**config.mk**
```make
export PLATFORM = asap7
export DESIGN_NAME = approx_smag_mul_seq
export DESIGN_NICKNAME = d
export VERILOG_FILES = /design/src/rtl/approx_smag_mul_seq_pkg.sv /design/src/rtl/approx_smag_mul_seq_mul2x2.sv /design/src/rtl/approx_smag_mul_seq.sv
export SDC_FILE = /design/constraint.sdc
export NUM_CORES = 1
export LEC_CHECK = 0
export BUFFER_PORTS_ARGS = -buffer_cell BUFx2_ASAP7_75t_R
export CAP_MARGIN = 20
export CORE_MARGIN = 1
export CORE_UTILIZATION = 55
export CORNER = TC
export CTS_CLUSTER_DIAMETER = 25
export DETAILED_ROUTE_END_ITERATION = 10
export PLACE_DENSITY = 0.79
export REMOVE_ABC_BUFFERS = 1
export SYNTH_ARGS = -nofsm -noshare
export SYNTH_HDL_FRONTEND = slang
export SYNTH_HIERARCHICAL = 1
export SYNTH_MINIMUM_KEEP_SIZE = 0
export SYNTH_SLANG_ARGS = --single-unit
```
**constraint.sdc**
```tcl
# times in ps, capacitances in fF
create_clock -name clk -period 900 [get_ports clk]
set_input_delay 45 -clock clk [delete_from_list [all_inputs] [get_ports clk]]
set_output_delay 45 -clock clk [all_outputs]
set_load 1 [all_outputs]
```
**src/rtl/approx_smag_mul_seq_pkg.sv**
```systemverilog
// ---------------------------------------------------------------------------
// approx_smag_mul_seq_pkg
//   Shared definitions for the iterative sign-magnitude approximate multiplier:
//   FSM state encoding, the approximate 3x3 tile value, and a helper that sizes
//   the digit counter from the operand width.
// ---------------------------------------------------------------------------
package approx_smag_mul_seq_pkg;

  typedef enum logic [1:0] {
    ST_IDLE = 2'd0,
    ST_RUN  = 2'd1,
    ST_DONE = 2'd2
  } state_t;

  // Approximate tiles return 7 instead of 9 for 3x3.
  localparam logic [2:0] APPROX_3X3 = 3'd7;

  // Width of the digit counter for a WIDTH-bit magnitude (WIDTH/2 digits).
  // Never narrower than one bit so the counter stays a real signal at WIDTH=2.
  function automatic int cnt_width(input int width);
    int n;
    n = width / 2;
    if (n <= 1) return 1;
    return $clog2(n);
  endfunction

endpackage

```
**src/rtl/approx_smag_mul_seq_mul2x2.sv**
```systemverilog
// ---------------------------------------------------------------------------
// approx_mul2x2
//   Combinational 2x2-bit tile multiplier. Exact except when approx is set and
//   both digits are 3, where it returns 7.
// Ports
//   a, b    in   2-bit digits
//   approx  in   enable the approximate 3x3 result
//   p       out  4-bit tile product
// ---------------------------------------------------------------------------
module approx_mul2x2
  import approx_smag_mul_seq_pkg::*;
(
  input  logic [1:0] a,
  input  logic [1:0] b,
  input  logic       approx,
  output logic [3:0] p
);

  always_comb begin
    if (approx && (a == 2'd3) && (b == 2'd3)) p = {1'b0, APPROX_3X3};
    else                                       p = {2'b00, a} * {2'b00, b};
  end

endmodule

```
**src/rtl/approx_smag_mul_seq.sv**
```systemverilog
// ---------------------------------------------------------------------------
// approx_smag_mul_seq
//   Iterative sign-magnitude multiplier. Multiplies the latched multiplicand by
//   one 2-bit digit of the multiplier per cycle using a row of 2x2 tiles; tiles
//   near the least-significant corner (digit index sum < APPROX_DIAG) may be
//   approximate when approx_en was set at accept time.
// Ports
//   clk, rst            clock, asynchronous active-high reset
//   in_valid/in_ready   operand handshake (a, b, asign, bsign, approx_en)
//   out_valid/out_ready result handshake (m, sign); result held until taken
// ---------------------------------------------------------------------------
module approx_smag_mul_seq
  import approx_smag_mul_seq_pkg::*;
#(
  parameter int WIDTH       = 8,
  parameter int APPROX_DIAG = 2
) (
  input  logic               clk,
  input  logic               rst,
  input  logic               in_valid,
  output logic               in_ready,
  input  logic [WIDTH-1:0]   a,
  input  logic [WIDTH-1:0]   b,
  input  logic               asign,
  input  logic               bsign,
  input  logic               approx_en,
  output logic               out_valid,
  input  logic               out_ready,
  output logic [2*WIDTH-1:0] m,
  output logic               sign
);

  localparam int N  = WIDTH / 2;
  localparam int CW = cnt_width(WIDTH);
  localparam int AW = 2 * WIDTH;
  localparam int RW = WIDTH + 2;   // a * (one 2-bit digit) fits here

  localparam logic [CW-1:0] LAST = CW'(N - 1);

  state_t          state;
  logic [WIDTH-1:0] a_q, b_q;
  logic             asign_q, bsign_q, approx_q;
  logic [CW-1:0]    cnt;
  logic [AW-1:0]    acc;

  logic             accept;
  logic [1:0]       b_digit;
  logic [3:0]       tile_p [N];
  logic [RW-1:0]    row;
  logic [AW-1:0]    acc_next;

  // in_ready depends on out_ready so a result can be taken and a new operand
  // accepted on the same edge.
  assign in_ready = (state == ST_IDLE) || ((state == ST_DONE) && out_ready);
  assign accept   = in_valid && in_ready;

  assign b_digit = 2'(b_q >> {cnt, 1'b0});

  for (genvar j = 0; j < N; j++) begin : g_tile
    logic tile_approx;
    assign tile_approx = approx_q && ((int'(cnt) + j) < APPROX_DIAG);

    approx_mul2x2 u_tile (
      .a      (a_q[2*j +: 2]),
      .b      (b_digit),
      .approx (tile_approx),
      .p      (tile_p[j])
    );
  end

  // NOTE: every variable assigned in always_comb gets a default first so no
  // latch is inferred on any path.
  always_comb begin
    row = '0;
    for (int j = 0; j < N; j++) row = row + (RW'(tile_p[j]) << (2 * j));
  end

  assign acc_next = acc + (AW'(row) << {cnt, 1'b0});

  // NOTE: all state updates are non-blocking so every register samples the
  // pre-edge values; operand registers are reset too, so nothing from an
  // aborted operation can leak into a later result.
  always_ff @(posedge clk or posedge rst) begin
    if (rst) begin
      state     <= ST_IDLE;
      a_q       <= '0;
      b_q       <= '0;
      asign_q   <= 1'b0;
      bsign_q   <= 1'b0;
      approx_q  <= 1'b0;
      cnt       <= '0;
      acc       <= '0;
      out_valid <= 1'b0;
      m         <= '0;
      sign      <= 1'b0;
    end else begin
      case (state)
        ST_RUN: begin
          acc <= acc_next;
          cnt <= cnt + 1'b1;
          if (cnt == LAST) begin
            state     <= ST_DONE;
            out_valid <= 1'b1;
            m         <= acc_next;
            sign      <= (asign_q ^ bsign_q) && (acc_next != '0);
          end
        end
        ST_DONE: begin
          if (out_ready) begin
            out_valid <= 1'b0;
            state     <= ST_IDLE;
          end
        end
        default: ;
      endcase

      // Accept overrides the DONE->IDLE move when a new operand arrives in
      // the same cycle the result is taken.
      if (accept) begin
        a_q      <= a;
        b_q      <= b;
        asign_q  <= asign;
        bsign_q  <= bsign;
        approx_q <= approx_en;
        acc      <= '0;
        cnt      <= '0;
        state    <= ST_RUN;
      end
    end
  end

endmodule

```
**asap7_excerpts/config.mk**
```make
# Some lines of asap7/config.mk
# A value set with ?= is a default, which the design's own settings replace.
export DONT_USE_CELLS          = *x1p*_ASAP7* *xp*_ASAP7*
export DONT_USE_CELLS          += SDF* ICG*
export PLACE_DENSITY ?= 0.60
export MIN_ROUTING_LAYER       ?= M2
export MIN_CLK_ROUTING_LAYER   ?= M4
export MAX_ROUTING_LAYER       ?= M7
```
**asap7_excerpts/tech.lef**
```lef
# Some lines of asap7/lef/asap7_tech_1x_201209.lef
LAYER M1
  TYPE ROUTING ;
  DIRECTION VERTICAL ;
  PITCH 0.036 ;
  WIDTH 0.018 ;
END M1
LAYER M2
  TYPE ROUTING ;
  DIRECTION HORIZONTAL ;
  WIDTH 0.018 ;
  PITCH 0.045 0.036 ;
END M2
LAYER M3
  TYPE ROUTING ;
  DIRECTION VERTICAL ;
  PITCH 0.036 ;
  WIDTH 0.018 ;
END M3
LAYER M4
  TYPE ROUTING ;
  DIRECTION HORIZONTAL ;
  PITCH 0.048 ;
  WIDTH 0.024 ;
END M4
LAYER M5
  TYPE ROUTING ;
  DIRECTION VERTICAL ;
  PITCH 0.048 ;
  WIDTH 0.024 ;
END M5
LAYER M6
  TYPE ROUTING ;
  DIRECTION HORIZONTAL ;
  PITCH 0.064 ;
  WIDTH 0.032 ;
END M6
LAYER M7
  TYPE ROUTING ;
  DIRECTION VERTICAL ;
  PITCH 0.064 ;
  WIDTH 0.032 ;
  TYPE ROUTING ;
  DIRECTION VERTICAL ;
END M7
# Some lines of asap7/lef/asap7sc7p5t_28_R_1x_220121a.lef
SITE asap7sc7p5t
  CLASS CORE ;
  SIZE 0.054 BY 0.270 ;
END asap7sc7p5t
```
**asap7_excerpts/setRC.tcl**
```tcl
# Some lines of asap7/setRC.tcl
# Resistance in kohm and capacitance in fF, per um of wire. Final timing uses extracted values instead.
set_layer_rc -layer M2 -resistance 4.62311E-02 -capacitance 1.84542E-01
set_layer_rc -layer M3 -resistance 3.63251E-02 -capacitance 1.53955E-01
set_layer_rc -layer M4 -resistance 2.03083E-02 -capacitance 1.89434E-01
set_layer_rc -layer M5 -resistance 1.93005E-02 -capacitance 1.71593E-01
set_layer_rc -layer M6 -resistance 1.18619E-02 -capacitance 1.76146E-01
set_layer_rc -layer M7 -resistance 1.25311E-02 -capacitance 1.47030E-01
set_wire_rc -signal -resistance 3.23151E-02 -capacitance 1.73323E-01
set_wire_rc -clock -resistance 5.13971E-02 -capacitance 1.44549E-01
```
**asap7_excerpts/cells.lib**
```liberty
/* An excerpt, not the whole library; the values are those that the flow read. Cells: for some kinds
   of gate, the type with the most total area after synthesis (run 1). It also covers part of the
   worst setup path after synthesis (run 1). Delay tables are given for some arcs of that path. Of
   an arc's conditions, only those that set its delay on the path are kept. Units and nominal
   conditions, the same in each file, are given once. Everything else is left out. */
/* asap7/lib/NLDM/asap7sc7p5t_AO_RVT_TT_nldm_211120.lib.gz */
library (asap7sc7p5t_AO_RVT_TT_nldm_211120) {
  delay_model : table_lookup;
  capacitive_load_unit (1,ff);
  leakage_power_unit : "1pW";
  time_unit : "1ps";
  voltage_unit : "1V";
  input_threshold_pct_fall : 50;
  input_threshold_pct_rise : 50;
  nom_temperature : 25;
  nom_voltage : 0.7;
  output_threshold_pct_fall : 50;
  output_threshold_pct_rise : 50;
  slew_lower_threshold_pct_fall : 10;
  slew_lower_threshold_pct_rise : 10;
  slew_upper_threshold_pct_fall : 90;
  slew_upper_threshold_pct_rise : 90;
  operating_conditions (PVT_0P7V_25C) {
    process : 1;
    temperature : 25;
    voltage : 0.7;
  }
  lu_table_template (delay_template_7x7_x1) {
    variable_1 : input_net_transition;
    variable_2 : total_output_net_capacitance;
  }
  cell (AO32x1_ASAP7_75t_R) {
    area : 0.11664;
    pin (Y) {
      direction : output;
      function : "(A1 * A2 * A3) + (B1 * B2)";
      max_capacitance : 46.08;
      timing () {
        related_pin : "A1";
        timing_sense : positive_unate;
        timing_type : combinational;
        when : "(A2 * A3 * B1 * !B2)";
        cell_fall (delay_template_7x7_x1) {
          index_1 ("5, 10, 20, 40, 80, 160, 320");
          index_2 ("0.72, 1.44, 2.88, 5.76, 11.52, 23.04, 46.08");
          values ( \
            "26.703, 30.087, 35.7559, 45.7711, 64.7275, 102.154, 176.843", \
            "27.9323, 31.2992, 36.9718, 46.9975, 65.9508, 103.386, 178.066", \
            "30.3594, 33.7406, 39.4078, 49.4308, 68.4063, 105.84, 180.523", \
            "35.1016, 38.5225, 44.2085, 54.2992, 73.2537, 110.69, 185.373", \
            "42.2387, 45.8623, 51.795, 62.0807, 81.1767, 118.636, 193.293", \
            "52.9263, 56.8324, 63.0898, 73.6315, 92.8523, 130.64, 205.261", \
            "68.7386, 73.1123, 79.7995, 90.7806, 110.367, 147.998, 223.072" \
          );
        }
      }
    }
    pin (A1) {
      direction : input;
      capacitance : 0.502399;
    }
    pin (A2) {
      direction : input;
      capacitance : 0.416872;
    }
    pin (A3) {
      direction : input;
      capacitance : 0.465327;
    }
    pin (B1) {
      direction : input;
      capacitance : 0.443051;
    }
    pin (B2) {
      direction : input;
      capacitance : 0.401133;
    }
  }
}
/* asap7/lib/NLDM/asap7sc7p5t_OA_RVT_TT_nldm_211120.lib.gz */
library (asap7sc7p5t_OA_RVT_TT_nldm_211120) {
  lu_table_template (delay_template_7x7_x1) {
    variable_1 : input_net_transition;
    variable_2 : total_output_net_capacitance;
  }
  cell (OA21x2_ASAP7_75t_R) {
    area : 0.10206;
    leakage_power () {
      value : 177.822;
    }
    pin (Y) {
      direction : output;
      function : "(A1 * B) + (A2 * B)";
      max_capacitance : 92.16;
    }
    pin (A1) {
      direction : input;
      capacitance : 0.554684;
    }
    pin (A2) {
      direction : input;
      capacitance : 0.584891;
    }
    pin (B) {
      direction : input;
      capacitance : 0.572654;
    }
  }
  cell (OAI21x1_ASAP7_75t_R) {
    area : 0.11664;
    pin (Y) {
      direction : output;
      function : "(!A1 * !A2) + (!B)";
      max_capacitance : 46.08;
      timing () {
        related_pin : "B";
        timing_sense : negative_unate;
        timing_type : combinational;
        when : "(!A1 * A2)";
        cell_rise (delay_template_7x7_x1) {
          index_1 ("5, 10, 20, 40, 80, 160, 320");
          index_2 ("0.72, 1.44, 2.88, 5.76, 11.52, 23.04, 46.08");
          values ( \
            "5.88369, 7.38164, 10.3578, 16.1743, 27.6714, 50.6539, 96.2304", \
            "7.60253, 9.22537, 12.1412, 17.976, 29.5605, 52.441, 97.9558", \
            "10.0604, 12.2765, 15.8883, 21.7398, 33.3176, 56.1454, 101.611", \
            "13.3827, 16.5399, 21.5145, 29.0774, 40.9278, 63.4128, 109.339", \
            "17.9001, 22.2885, 29.1687, 39.7426, 55.1024, 79.0053, 123.973", \
            "23.9921, 30.0369, 39.4875, 54.3169, 75.889, 107.361, 154.853", \
            "32.6278, 40.5544, 53.4187, 73.6242, 103.975, 147.918, 211.22" \
          );
        }
      }
    }
    pin (A1) {
      direction : input;
      capacitance : 1.1124;
    }
    pin (A2) {
      direction : input;
      capacitance : 0.952497;
    }
    pin (B) {
      direction : input;
      capacitance : 1.25069;
    }
  }
}
/* asap7/lib/NLDM/asap7sc7p5t_SEQ_RVT_TT_nldm_220123.lib */
library (asap7sc7p5t_SEQ_RVT_TT_nldm_220123) {
  cell (DFFASRHQNx1_ASAP7_75t_R) {
    area : 0.37908;
    leakage_power () {
      value : 288.555;
    }
    pin (QN) {
      direction : output;
      function : "IQN";
      max_capacitance : 46.08;
    }
    pin (CLK) {
      direction : input;
      capacitance : 0.462899;
    }
    pin (D) {
      direction : input;
      capacitance : 0.561679;
    }
    pin (RESETN) {
      direction : input;
      capacitance : 0.73979;
    }
    pin (SETN) {
      direction : input;
      capacitance : 1.07945;
    }
    ff (IQN,IQNN) {
      clear : "!SETN";
      clocked_on : "CLK";
      next_state : "!D";
      preset : "!RESETN";
    }
  }
}
/* asap7/lib/NLDM/asap7sc7p5t_SIMPLE_RVT_TT_nldm_211120.lib.gz */
library (asap7sc7p5t_SIMPLE_RVT_TT_nldm_211120) {
  lu_table_template (delay_template_7x7_x1) {
    variable_1 : input_net_transition;
    variable_2 : total_output_net_capacitance;
  }
  cell (AND4x1_ASAP7_75t_R) {
    area : 0.10206;
    pin (Y) {
      direction : output;
      function : "(A * B * C * D)";
      max_capacitance : 46.08;
      timing () {
        related_pin : "C";
        timing_sense : positive_unate;
        timing_type : combinational;
        cell_fall (delay_template_7x7_x1) {
          index_1 ("5, 10, 20, 40, 80, 160, 320");
          index_2 ("0.72, 1.44, 2.88, 5.76, 11.52, 23.04, 46.08");
          values ( \
            "15.4889, 18.1904, 23.1494, 32.6273, 51.3427, 88.7078, 163.328", \
            "17.2999, 20.0304, 24.949, 34.4125, 53.1423, 90.5027, 165.12", \
            "20.7976, 23.5052, 28.4402, 37.9153, 56.6586, 94.0256, 168.648", \
            "26.3969, 29.1958, 34.2099, 43.7206, 62.4845, 99.8579, 174.484", \
            "33.9494, 36.8905, 42.0446, 51.5928, 70.4404, 107.837, 182.466", \
            "43.8102, 47.0604, 52.4194, 62.1457, 80.9593, 118.422, 193.137", \
            "56.9642, 60.6823, 66.5318, 76.4579, 95.2125, 132.589, 207.328" \
          );
        }
      }
    }
    pin (A) {
      direction : input;
      capacitance : 0.59462;
    }
    pin (B) {
      direction : input;
      capacitance : 0.552521;
    }
    pin (C) {
      direction : input;
      capacitance : 0.549304;
    }
    pin (D) {
      direction : input;
      capacitance : 0.567779;
    }
  }
  cell (NAND2x1_ASAP7_75t_R) {
    area : 0.08748;
    leakage_power () {
      value : 91.2355;
    }
    pin (Y) {
      direction : output;
      function : "(!A) + (!B)";
      max_capacitance : 46.08;
    }
    pin (A) {
      direction : input;
      capacitance : 0.990183;
    }
    pin (B) {
      direction : input;
      capacitance : 0.990331;
    }
  }
  cell (XNOR2x2_ASAP7_75t_R) {
    area : 0.16038;
    leakage_power () {
      value : 236.537;
    }
    pin (Y) {
      direction : output;
      function : "(A * B) + (!A * !B)";
      max_capacitance : 92.16;
    }
    pin (A) {
      direction : input;
      capacitance : 0.972655;
    }
    pin (B) {
      direction : input;
      capacitance : 0.940348;
    }
  }
}
```
======== Use of the excerpt's cells after synthesis (run 1) ========
instances and area
  cell type                      count  total area (um2)
  DFFASRHQNx1                    57     21.608
  OA21x2                         46     4.695
  NAND2x1                        40     3.499
  XNOR2x2                        19     3.047
  OAI21x1                        23     2.683
  AND4x1                         7      0.714
  AO32x1                         6      0.700
  types not in the excerpt (40)  347    34.263
  total                          545    71.209

======== Cell delays on the worst setup path before layout (run 1) ========
Ideal clock, no wire load.
launch
  path kind ............................... flip-flop to flip-flop
  launch clock arrival .................... 0.0 ps
arcs
  cell type       timing arc  edges       input transition (ps)  load (fF)  arc delay (ps)
  DFFASRHQNx1     CLK->QN     rise->fall  0.0                    1.79       58.6
  BUFx3           A->Y        fall->fall  30.3                   6.27       31.9
  BUFx2           A->Y        fall->fall  19.0                   6.26       32.5
  BUFx2           A->Y        fall->fall  25.4                   6.46       35.0
  OR2x2           B->Y        fall->fall  26.2                   1.25       28.7
  OAI21x1         B->Y        fall->rise  10.9                   0.57       7.5
  AO21x1          A2->Y       rise->rise  18.9                   10.45      60.3
  AND4x1          B->Y        rise->rise  94.2                   1.95       50.5
  AOI21x1         A2->Y       rise->fall  26.7                   2.87       19.1
  FAx1            A->CON      fall->rise  27.1                   4.06       52.2
  FAx1            CON->SN     rise->fall  89.0                   1.65       33.2
  AND2x2          B->Y        fall->fall  44.0                   1.11       31.0
  [3 not listed]  --          --          --                     --         --
  AO32x1          A1->Y       fall->fall  10.9                   1.58       32.1
  INVx1           A->Y        fall->rise  17.5                   1.49       14.6
  FAx1            CI->CON     rise->fall  17.6                   2.47       28.5
  MAJx2           B->Y        fall->fall  44.3                   0.57       38.1
  OA21x2          B->Y        fall->fall  10.2                   1.02       17.9
  AO31x2          A3->Y       fall->fall  10.7                   1.35       21.7
  OA222x2         C2->Y       fall->fall  9.0                    1.39       32.7
  OA21x2          A1->Y       fall->fall  13.5                   3.91       31.5
  OR4x1           B->Y        fall->fall  19.5                   0.54       36.4
  AND4x2          B->Y        fall->fall  12.8                   2.48       22.1
  AND4x1          C->Y        fall->fall  12.6                   1.11       19.7
  OAI22x1         B2->Y       fall->rise  11.0                   0.56       13.3
end of the path
  arrival ................................. 841.1 ps
  data required time ...................... 872.4 ps
  setup slack ............................. 31.4 ps

==> results of run 1 <==
[worst register-to-register path, delay by kind of cell (launching register included)]
family | cells | stage delay, ps
and+or+nand+nor | 6 | 248
xor gates and xnor gates | 1 | 23
AOI/OAI and AO/OA | 11 | 304
DFF | 1 | 86
adders and majority gates | 3 | 163
buffers and inverters | 1 | 16
[metal layers]
layer,share of wire (%),up-vias,GRT usage (%)
M4,8.5,41,2.79
M3,52,286,20.2
M5,2.8,0,2.79
M1,-,2038,-
M2,37,2970,21.1
M6,0,0,0
M7,0,-,0
[area by class of cell]
type,instances,area [um^2],share of cell area (%)
clock buffer,14,1.72,2.15
tap,82,2.39,2.99
inverter,59,2.60,3.24
timing repair buffer,54,4.02,5.02
multi-input combinational,405,45.1,56.3
sequential,57,21.6,27.0
tie,59,2.58,3.22
clock inverter,1,0.0875,0.109
[logic make-up after synthesis]
logic type,after synthesis
AOI/OAI and AO/OA,173
xor gates and xnor gates,30
adders and majority gates,12
buffers and inverters,81
DFF,57
other,2
and+or+nand+nor,190
[worst paths after layout]
kind / depth (start not counted) / to / slack, ps / from
min in group asynchronous: 3 / b_q[3] / 26 / rst
max reg2reg: 22 / sign / 50 / cnt[1]
max: 22 / sign / 50 / cnt[1]
min: 2 / b_q[1] / 5 / b[1]
min reg2reg: 1 / out_valid / 57 / out_valid
max in group asynchronous: 3 / m[11] / 822 / rst
[state kept, by name, indices dropped and copies added, names as in the netlist]
name / flops
a_q: 8
acc: 16
approx_q: 1
asign_q: 1
b_q: 8
bsign_q: 1
cnt: 2
m: 16
out_valid: 1
sign: 1
state: 2
[layout by cell type, fill, tap and decap left out, types with 7 or more instances in the layout]
cell	instances
INVx1	58
DFFASRHQNx1	57
TIEHIx1	57
BUFx2	49
OA21x2	46
NAND2x1	40
AO21x1	34
OR2x2	31
AND2x2	29
AND3x1	26
OR3x1	26
OAI21x1	23
XNOR2x2	19
AOI21x1	16
OA211x2	10
NOR2x1	9
XOR2x2	9
BUFx4	9
MAJx2	7
AOI22x1	7
AND4x1	7
[metrics by stage]
| stage | hold slack (ps) | setup slack [ps] | std cells |
|---|---|---|---|
| after floorplan | 55.1 | -56.9 | 580 |
| final | 5.27 | 49.9 | 731 |
| after global routing | 0.352 | 20.5 | 731 |
| after global placement | 56.9 | 75.0 | 709 |
| after CTS | 1.88 | 55.0 | 724 |
| after detailed placement | 57.9 | 57.1 | 709 |
[repair_timing]
item	in CTS	in global routing
endpoints found under the setup margin	0	0
hold buffers	0	7
endpoints found under the hold margin	0	7
==> impl_metrics.tcl, run 1 <==
set metrics [dict create \
    max_stage_delay_ps 93 \
    fp-row-count 41 \
    wl_per_cell_um 1.86 \
    wl_um 1360 \
    synth-simple-area-share_pct 24.6 \
    worst_pin_slew_ps 254 \
    diodes 0 \
    crit_family "compound AO/OA/AOI/OAI gates" \
    via_per_inst 7.30 \
    finalSetupTns_ps 0 \
    avgSynthCellArea_um2 0.131 \
    rsz0062_at_grt "no" \
    dr.pass1.iters 4 \
    status "complete, no violations" \
    worstPathRequired_ps 952 \
    cts.sinks 57 \
    synth_flop_cell "DFFASRHQNx1" \
    cts_resized 0 \
    max_freq_ghz 1.18 \
    dr_wl_m3_um 704 \
    yosys_warnings 36 \
    ant_nets 0 \
    cts_root_buffer "BUFx4" \
    port_buffers 41 \
    dieArea_um2 179 \
    critPathLaunchType "flip-flop" \
    netlist.area_leader.share_pct 30.3 \
    syn_to_final_growth_pct 12.5 \
    yosysUniqueCellTypes 47 \
    grt_pass1_vias 4807 \
    insertion_delay_ps 63 \
    crit_fanout 12 \
    final_layout_size_suffix_gt1_share_pct 37.8 \
    ys_async_sr_fraction_pct 100 \
    post-cts-setup-buffers 0 \
    io_pins 42 \
    fill_cells 698 \
    synth_xor_area_share_pct 6.80 \
    synth-compound-area-share_pct 29.2 \
    die_h_um 13.4 \
    placed_area_um2 77.8 \
    clockBufferDepth 2 \
    numCtsBuffers 9 \
    die_w_um 13.4 \
    slowest_stage "FAx1" \
    fin_crit_ps 850 \
    slew_headroom_pct 20.6 \
    cts_tree "built" \
    fp.coreArea_um2 126 \
    cp_data_arrival_time_ps 903 \
    utilization_pct 63.8 \
    grt_overflow 0 \
    drc 0 \
    critical_path_class "reg2reg" \
    synth_area_um2 71.2 \
    dp_hpwl_um 1040 \
    final_cell_area_um2 80.1 \
    synth_commonest_cells "INVx1 (59), DFFASRHQNx1 (57), OA21x2 (46), NAND2x1 (40), AO21x1 (34)" \
    fin_worst_skew_ps 4.03 \
    dr.first_iter.drc_count 132 \
    crit_buf_inv 1 \
    h-tree-depth 3 \
    maxCapViolCount 0 \
    clkTransAtPathRegs_ps 20 \
    grt_max_degree 58 \
    crit_path_end_kind "flip-flop" \
    hold_viol_final 0 \
    synth_seq_cells 57 \
    postSynthCellCount 545 \
    wl_m4_um 115 \
    setup_viol 0 \
    gp_congestion 0.599 \
    grt_pass1_wl_um 2240 \
    synth-seq-area-share_pct 30.3 \
    num_vias 5335 \
    slew_violations 0 \
    start_util_pct 56.7 \
    wl_m2_um 498 \
    synth_adder_area_share_pct 2.72 \
    track_usage_pct 9.60 \
    path_cells "OR2x2 > OAI21x1 > AO21x1 > AND4x1 > AOI21x1 > FAx1 > AND2x2 > OR3x1 > OA22x2 > AO221x1 > AO32x1 > INVx1 > FAx1 > MAJx2 > OA21x2 > AO31x2 > OA222x2 > OA21x2 > XNOR2x1 > AND5x1 > AND4x1 > OAI22x1" \
    post-route-period-util_pct 94.5 \
    synth_comb_area_leader "compound AO/OA/AOI/OAI gates" \
    holdCritPathClass "in2reg" \
    nNetsFinal 673 \
    synthTopCellsByArea "DFFASRHQNx1 (30%), OA21x2 (6.6%), NAND2x1 (4.9%)" \
    synth_top_area_cell "DFFASRHQNx1" \
    synth.most_common_cell "INVx1" \
]
Power of run 1 is left out: the tool's default activity adds up to more than one toggle a clock period on the data nets, which glitch-free logic cannot reach.
==> run 2: changes to the inputs <==
--- a/config.mk
+++ b/config.mk
@@ -7,12 +7,13 @@
 export LEC_CHECK = 0
 export BUFFER_PORTS_ARGS = -buffer_cell BUFx2_ASAP7_75t_R
 export CAP_MARGIN = 20
-export CORE_MARGIN = 1
-export CORE_UTILIZATION = 55
+export CORE_MARGIN = 1.5
+export CORE_UTILIZATION = 56
 export CORNER = TC
+export CTS_BUF_LIST = BUFx8_ASAP7_75t_R
 export CTS_CLUSTER_DIAMETER = 25
 export DETAILED_ROUTE_END_ITERATION = 10
-export PLACE_DENSITY = 0.79
+export PLACE_DENSITY = 0.8
 export REMOVE_ABC_BUFFERS = 1
 export SYNTH_ARGS = -nofsm -noshare
 export SYNTH_HDL_FRONTEND = slang
==> run 2 against run 1 <==
  * Final cell count shrank 1.1%
  * Critical path depth grew 1
  * Sequential cell count is the same
  * Worst hold slack gained 9.2 ps
  * Worst setup slack gained 1.8 ps
  * Via count shrank 0.67%
  * Routed wire length shrank 1.2%
  * Die area grew 14%
  * Largest cell class unchanged
==> impl_metrics.tcl, run 2 (same netlist as run 1, synthesis figures left out) <==
set metrics [dict create \
    holdCritPathClass "in2reg" \
    max_stage_delay_ps 92 \
    dieArea_um2 204 \
    rsz0062_at_grt "no" \
    hold_start "b[1]" \
    worstPathRequired_ps 943 \
    cts_tree "built" \
    hold_viol_final 0 \
    cts_root_buffer "BUFx8" \
    critical_path_class "reg2reg" \
    utilization_pct 64.2 \
    fin_ws_ps 51.7 \
    r2r_cells 23 \
    layout_common_cells "INVx1 (60), DFFASRHQNx1 (57), TIEHIx1 (57)" \
    wl_per_cell_um 1.85 \
    wl_m2_um 490 \
    wl_m4_um 128 \
    fp.coreArea_um2 124 \
    reg2reg_slack_ps 52 \
    dr.first_iter.drc_count 142 \
    setup_viol 0 \
    path_cells "INVx1 > BUFx3 > OAI21x1 > AO21x1 > AND4x1 > AOI21x1 > FAx1 > AND2x2 > OR3x1 > OA22x2 > AO221x1 > AO32x1 > INVx1 > FAx1 > MAJx2 > OA21x2 > AO31x2 > OA222x2 > OA21x2 > XNOR2x1 > AND5x1 > AND4x1 > OAI22x1" \
    ant_nets 0 \
    h-tree-depth 3 \
    max_freq_ghz 1.18 \
    dr_wl_m3_um 684 \
    crit_path_end_kind "flip-flop" \
    clkTransAtPathRegs_ps 13 \
    cp_data_arrival_time_ps 891 \
    slowest_stage "FAx1" \
    gp_congestion 0.583 \
    postCtsHoldBufs 0 \
    critPathLaunchType "flip-flop" \
    die_h_um 14.3 \
    start_util_pct 57.3 \
    grt_overflow 0 \
    wl_um 1340 \
    track_usage_pct 8.13 \
    port_buffers 41 \
    post-place-ws_ps 54.5 \
    r2r-end "sign" \
    via_per_inst 7.33 \
    post-route-period-util_pct 94.3 \
    die_w_um 14.3 \
    drc 0 \
    reg.largest.list "acc: 16 flops, m: 16 flops" \
    final_layout_size_suffix_gt1_share_pct 36.7 \
    syn_to_final_growth_pct 12.0 \
    post-cts-setup-buffers 0 \
    insertion_delay_ps 54 \
    grt_max_degree 58 \
    dp_hpwl_um 1030 \
    cts.sinks 57 \
    grt_pass1_wl_um 2230 \
    final_common_cell "INVx1" \
    top_layer "M5" \
    fin_worst_skew_ps 3.17 \
    dr.pass1.iters 4 \
    min_to "b_q[1]" \
    slew_headroom_pct 20.7 \
    worstReg2RegStart "cnt[1]" \
    fp-row-count 41 \
    io_pins 42 \
    numCtsBuffers 9 \
    clockBufferDepth 2 \
    crit_fanout 16 \
    worst_pin_slew_ps 254 \
    cts_resized 0 \
    fin_crit_ps 848 \
    num_vias 5299 \
    maxCapViolCount 0 \
    grt_pass1_vias 4772 \
    diodes 0 \
    slew_violations 0 \
    status "complete, no violations" \
    whs_path_depth 2 \
    nNetsFinal 667 \
]
==> run 2: changes by cell type in the layout (fill, tap and decap cells not counted), moves of 2 or more <==
cell	previous run	this run
BUFx4	9	0
BUFx2	49	41
BUFx8	3	10
INVx1	58	60
==> run 2: worst max path at each step <==
stage	from	cells past startpoint	to	slack [ps]
after floorplan	cnt[0]	23	sign	-57
after detailed placement	cnt[1]	23	sign	54
after global routing	cnt[1]	23	sign	23
after global placement	cnt[1]	23	sign	72
after CTS	cnt[1]	23	sign	52
final	cnt[1]	23	sign	52
==> run 2: layout make-up <==
type / instances / area [um^2]
Inverter: 59 / 2.60
Clock inverter: 3 / 0.146
Multi-Input combinational cell: 405 / 45.1
Fill cell: 678 / 44.6
Clock buffer: 10 / 1.75
Tie cell: 59 / 2.58
Timing Repair Buffer: 48 / 3.60
Sequential cell: 57 / 21.6
Tap cell: 82 / 2.39
==> run 2: critical path, delay by kind of cell, from the launching register on <==
family          cells  cell delay [ps]
flops               1               85
fa+ha+maj           3              161
simple gates        5              198
buf+inv             3               78
xor+xnor            1               23
compound gates     11              289
==> run 2: stage by stage <==
stage	hold slack, ps	setup TNS [ps]	instance area (um^2)	instances
6_report	14.4	0	79.8	723
5_1_grt	12.0	0	79.8	723
4_1_cts	12.9	0	79.8	723
3_5_place_dp	57.5	0	77.9	710
3_3_place_gp	56.9	0	77.9	710
2_1_floorplan	55.1	-154	71.9	580
==> run 2: metal layers <==
metal | GRT usage [%] | vias up
M5 | 2.24 | 0
M3 | 16.6 | 337
M2 | 17.7 | 2900
M1 | - | 2024
M4 | 3.04 | 38
M7 | 0 | -
M6 | 0 | 0
Power of run 2 is left out for the same reason.
==> run 3: changes to the inputs <==
--- a/config.mk
+++ b/config.mk
@@ -7,13 +7,15 @@
 export LEC_CHECK = 0
 export BUFFER_PORTS_ARGS = -buffer_cell BUFx2_ASAP7_75t_R
 export CAP_MARGIN = 20
+export CELL_PAD_IN_SITES_DETAIL_PLACEMENT = 2
+export CELL_PAD_IN_SITES_GLOBAL_PLACEMENT = 2
 export CORE_MARGIN = 1.5
-export CORE_UTILIZATION = 56
+export CORE_UTILIZATION = 38
 export CORNER = TC
 export CTS_BUF_LIST = BUFx8_ASAP7_75t_R
 export CTS_CLUSTER_DIAMETER = 25
 export DETAILED_ROUTE_END_ITERATION = 10
-export PLACE_DENSITY = 0.8
+export PLACE_DENSITY_LB_ADDON = 0.1
 export REMOVE_ABC_BUFFERS = 1
 export SYNTH_ARGS = -nofsm -noshare
 export SYNTH_HDL_FRONTEND = slang
==> run 3 against run 2 <==
  * Register-to-register slack about the same
  * Critical endpoint unchanged
  * Routed wire length rose by 24%
  * First-iteration DRC count rose by 7.7%
  * Die area increased by 37%
  * Clock skew up 0.76 ps
  * Sequential cell count did not move
  * Via count fell by 1.0%
  * Highest routed layer unchanged
  * Count of clock-buffer cells in the layout is 1 lower
==> impl_metrics.tcl, run 3 (same netlist as run 1, synthesis figures left out) <==
set metrics [dict create \
    setup_viol 0 \
    grt_max_degree 58 \
    placed_area_um2 78.5 \
    cp_data_arrival_time_ps 891 \
    critical_path_class "reg2reg" \
    dp_hpwl_um 1290 \
    fin_crit_ps 848 \
    slew_violations 0 \
    reg.largest.list "acc: 16 flops, m: 16 flops" \
    nNetsFinal 671 \
    path_cells "BUFx6f > OR2x2 > OAI21x1 > AO21x1 > BUFx3 > AND4x1 > AOI21x1 > FAx1 > AND2x2 > OR3x1 > OA22x2 > AO221x1 > AO32x1 > INVx1 > FAx1 > MAJx2 > OA21x2 > AO31x2 > OA222x2 > OA21x2 > XNOR2x1 > AND5x1 > AND4x1 > OAI22x1" \
    cts.sinks 57 \
    postCtsHoldBufs 0 \
    syn_to_final_growth_pct 13.7 \
    gp_congestion 0.533 \
    dr.pass1.iters 3 \
    fill_cells 1231 \
    holdCritPathClass "in2reg" \
    grt_overflow 0 \
    status "complete, no violations" \
    post-place-ws_ps 28.7 \
    num_vias 5244 \
    clockBufferDepth 2 \
    start_util_pct 38.6 \
    final_common_cell "INVx1" \
    via_per_inst 7.01 \
    final_cell_area_um2 80.9 \
    final_layout_size_suffix_gt1_share_pct 37.5 \
    numCtsBuffers 9 \
    crit_path_end_kind "flip-flop" \
    io_pins 42 \
    dieArea_um2 279 \
    wl_um 1660 \
    fp-row-count 50 \
    drc 0 \
    rsz0062_at_grt "no" \
    die_h_um 16.7 \
    final_cells 748 \
    grt_pass1_vias 5219 \
    dr.first_iter.drc_count 153 \
    diodes 0 \
    max_stage_delay_ps 94 \
    grt_pass1_wl_um 2680 \
    fin_worst_skew_ps 3.92 \
    fp.coreArea_um2 184 \
    worstPathRequired_ps 943 \
    maxCapViolCount 0 \
    worst_pin_slew_ps 216 \
    layout_common_cells "INVx1 (59), DFFASRHQNx1 (57), TIEHIx1 (57)" \
    wl_per_cell_um 2.22 \
    dp.cells 729 \
    crit_fanout 9 \
    multiInputGateArea_um2 45.1 \
    ant_nets 0 \
    track_usage_pct 7.34 \
    seqCellArea_um2 21.6 \
    critPathLaunchType "flip-flop" \
    post-route-period-util_pct 94.2 \
    insertion_delay_ps 54 \
    port_buffers 41 \
    hold_viol_final 0 \
    die_w_um 16.7 \
    slowest_stage "FAx1" \
    reg2reg_slack_ps 52 \
    h-tree-depth 3 \
    fin_ws_ps 52.0 \
    max_freq_ghz 1.18 \
    cts_tree "built" \
    cts_root_buffer "BUFx8" \
    clkTransAtPathRegs_ps 16 \
    slew_headroom_pct 32.4 \
]
[run 3: metal layers]
metal | global-route usage, % | up-vias | wire [um]
M5 | 1.32 | 0 | 25
M4 | 1.88 | 27 | 76
M7 | 0 | - | 0
M1 | - | 2035 | -
M6 | 0 | 0 | 0
M2 | 16.3 | 3045 | 686
M3 | 15.9 | 137 | 871
[run 3: worst max-delay path: cells and delay by family (launching register included)]
kind / cells / cell delay [ps]
AOI/OAI and AO/OA: 11 / 272
and+or+nand+nor: 6 / 219
adders and majority gates: 3 / 163
buffers and inverters: 3 / 78
DFF: 1 / 76
xor gates and xnor gates: 1 / 23
[run 3: path summary, 6_finish.rpt]
kind | from | cells after the start | endpoint
worst max-delay path | cnt[1] | 24 | sign
worst min-delay path | b[2] | 2 | b_q[2]
worst max register to register | cnt[1] | 24 | sign
worst min register to register | out_valid | 1 | out_valid
max in group asynchronous | rst | 3 | acc[14]
min in group asynchronous | rst | 3 | b_q[2]
[run 3: final cells by class]
| type | count | share of cell area [%] |
|---|---|---|
| multi-input combinational | 405 | 55.7 |
| tap | 100 | 3.60 |
| clock buffer | 9 | 1.95 |
| tie | 59 | 3.19 |
| clock inverter | 7 | 0.702 |
| inverter | 59 | 3.21 |
| timing repair buffer | 52 | 4.95 |
| sequential | 57 | 26.7 |
[run 3: metrics by stage]
step	TNS (ps)	hold slack [ps]	util, %
after detailed placement	0	58.9	42.6
after floorplan	-154	55.1	-
final	0	13.4	43.9
after global placement	0	57.0	42.6
after global routing	0	9.25	43.9
after CTS	0	11.8	43.7
[run 3: what timing repair did]
action | CTS | global route
gates resized for setup | 0 | 0
endpoints found under the setup margin | 0 | 1
endpoints found under the hold margin | 0 | 0
setup buffers | 0 | 3
Power of run 3 is left out for the same reason.
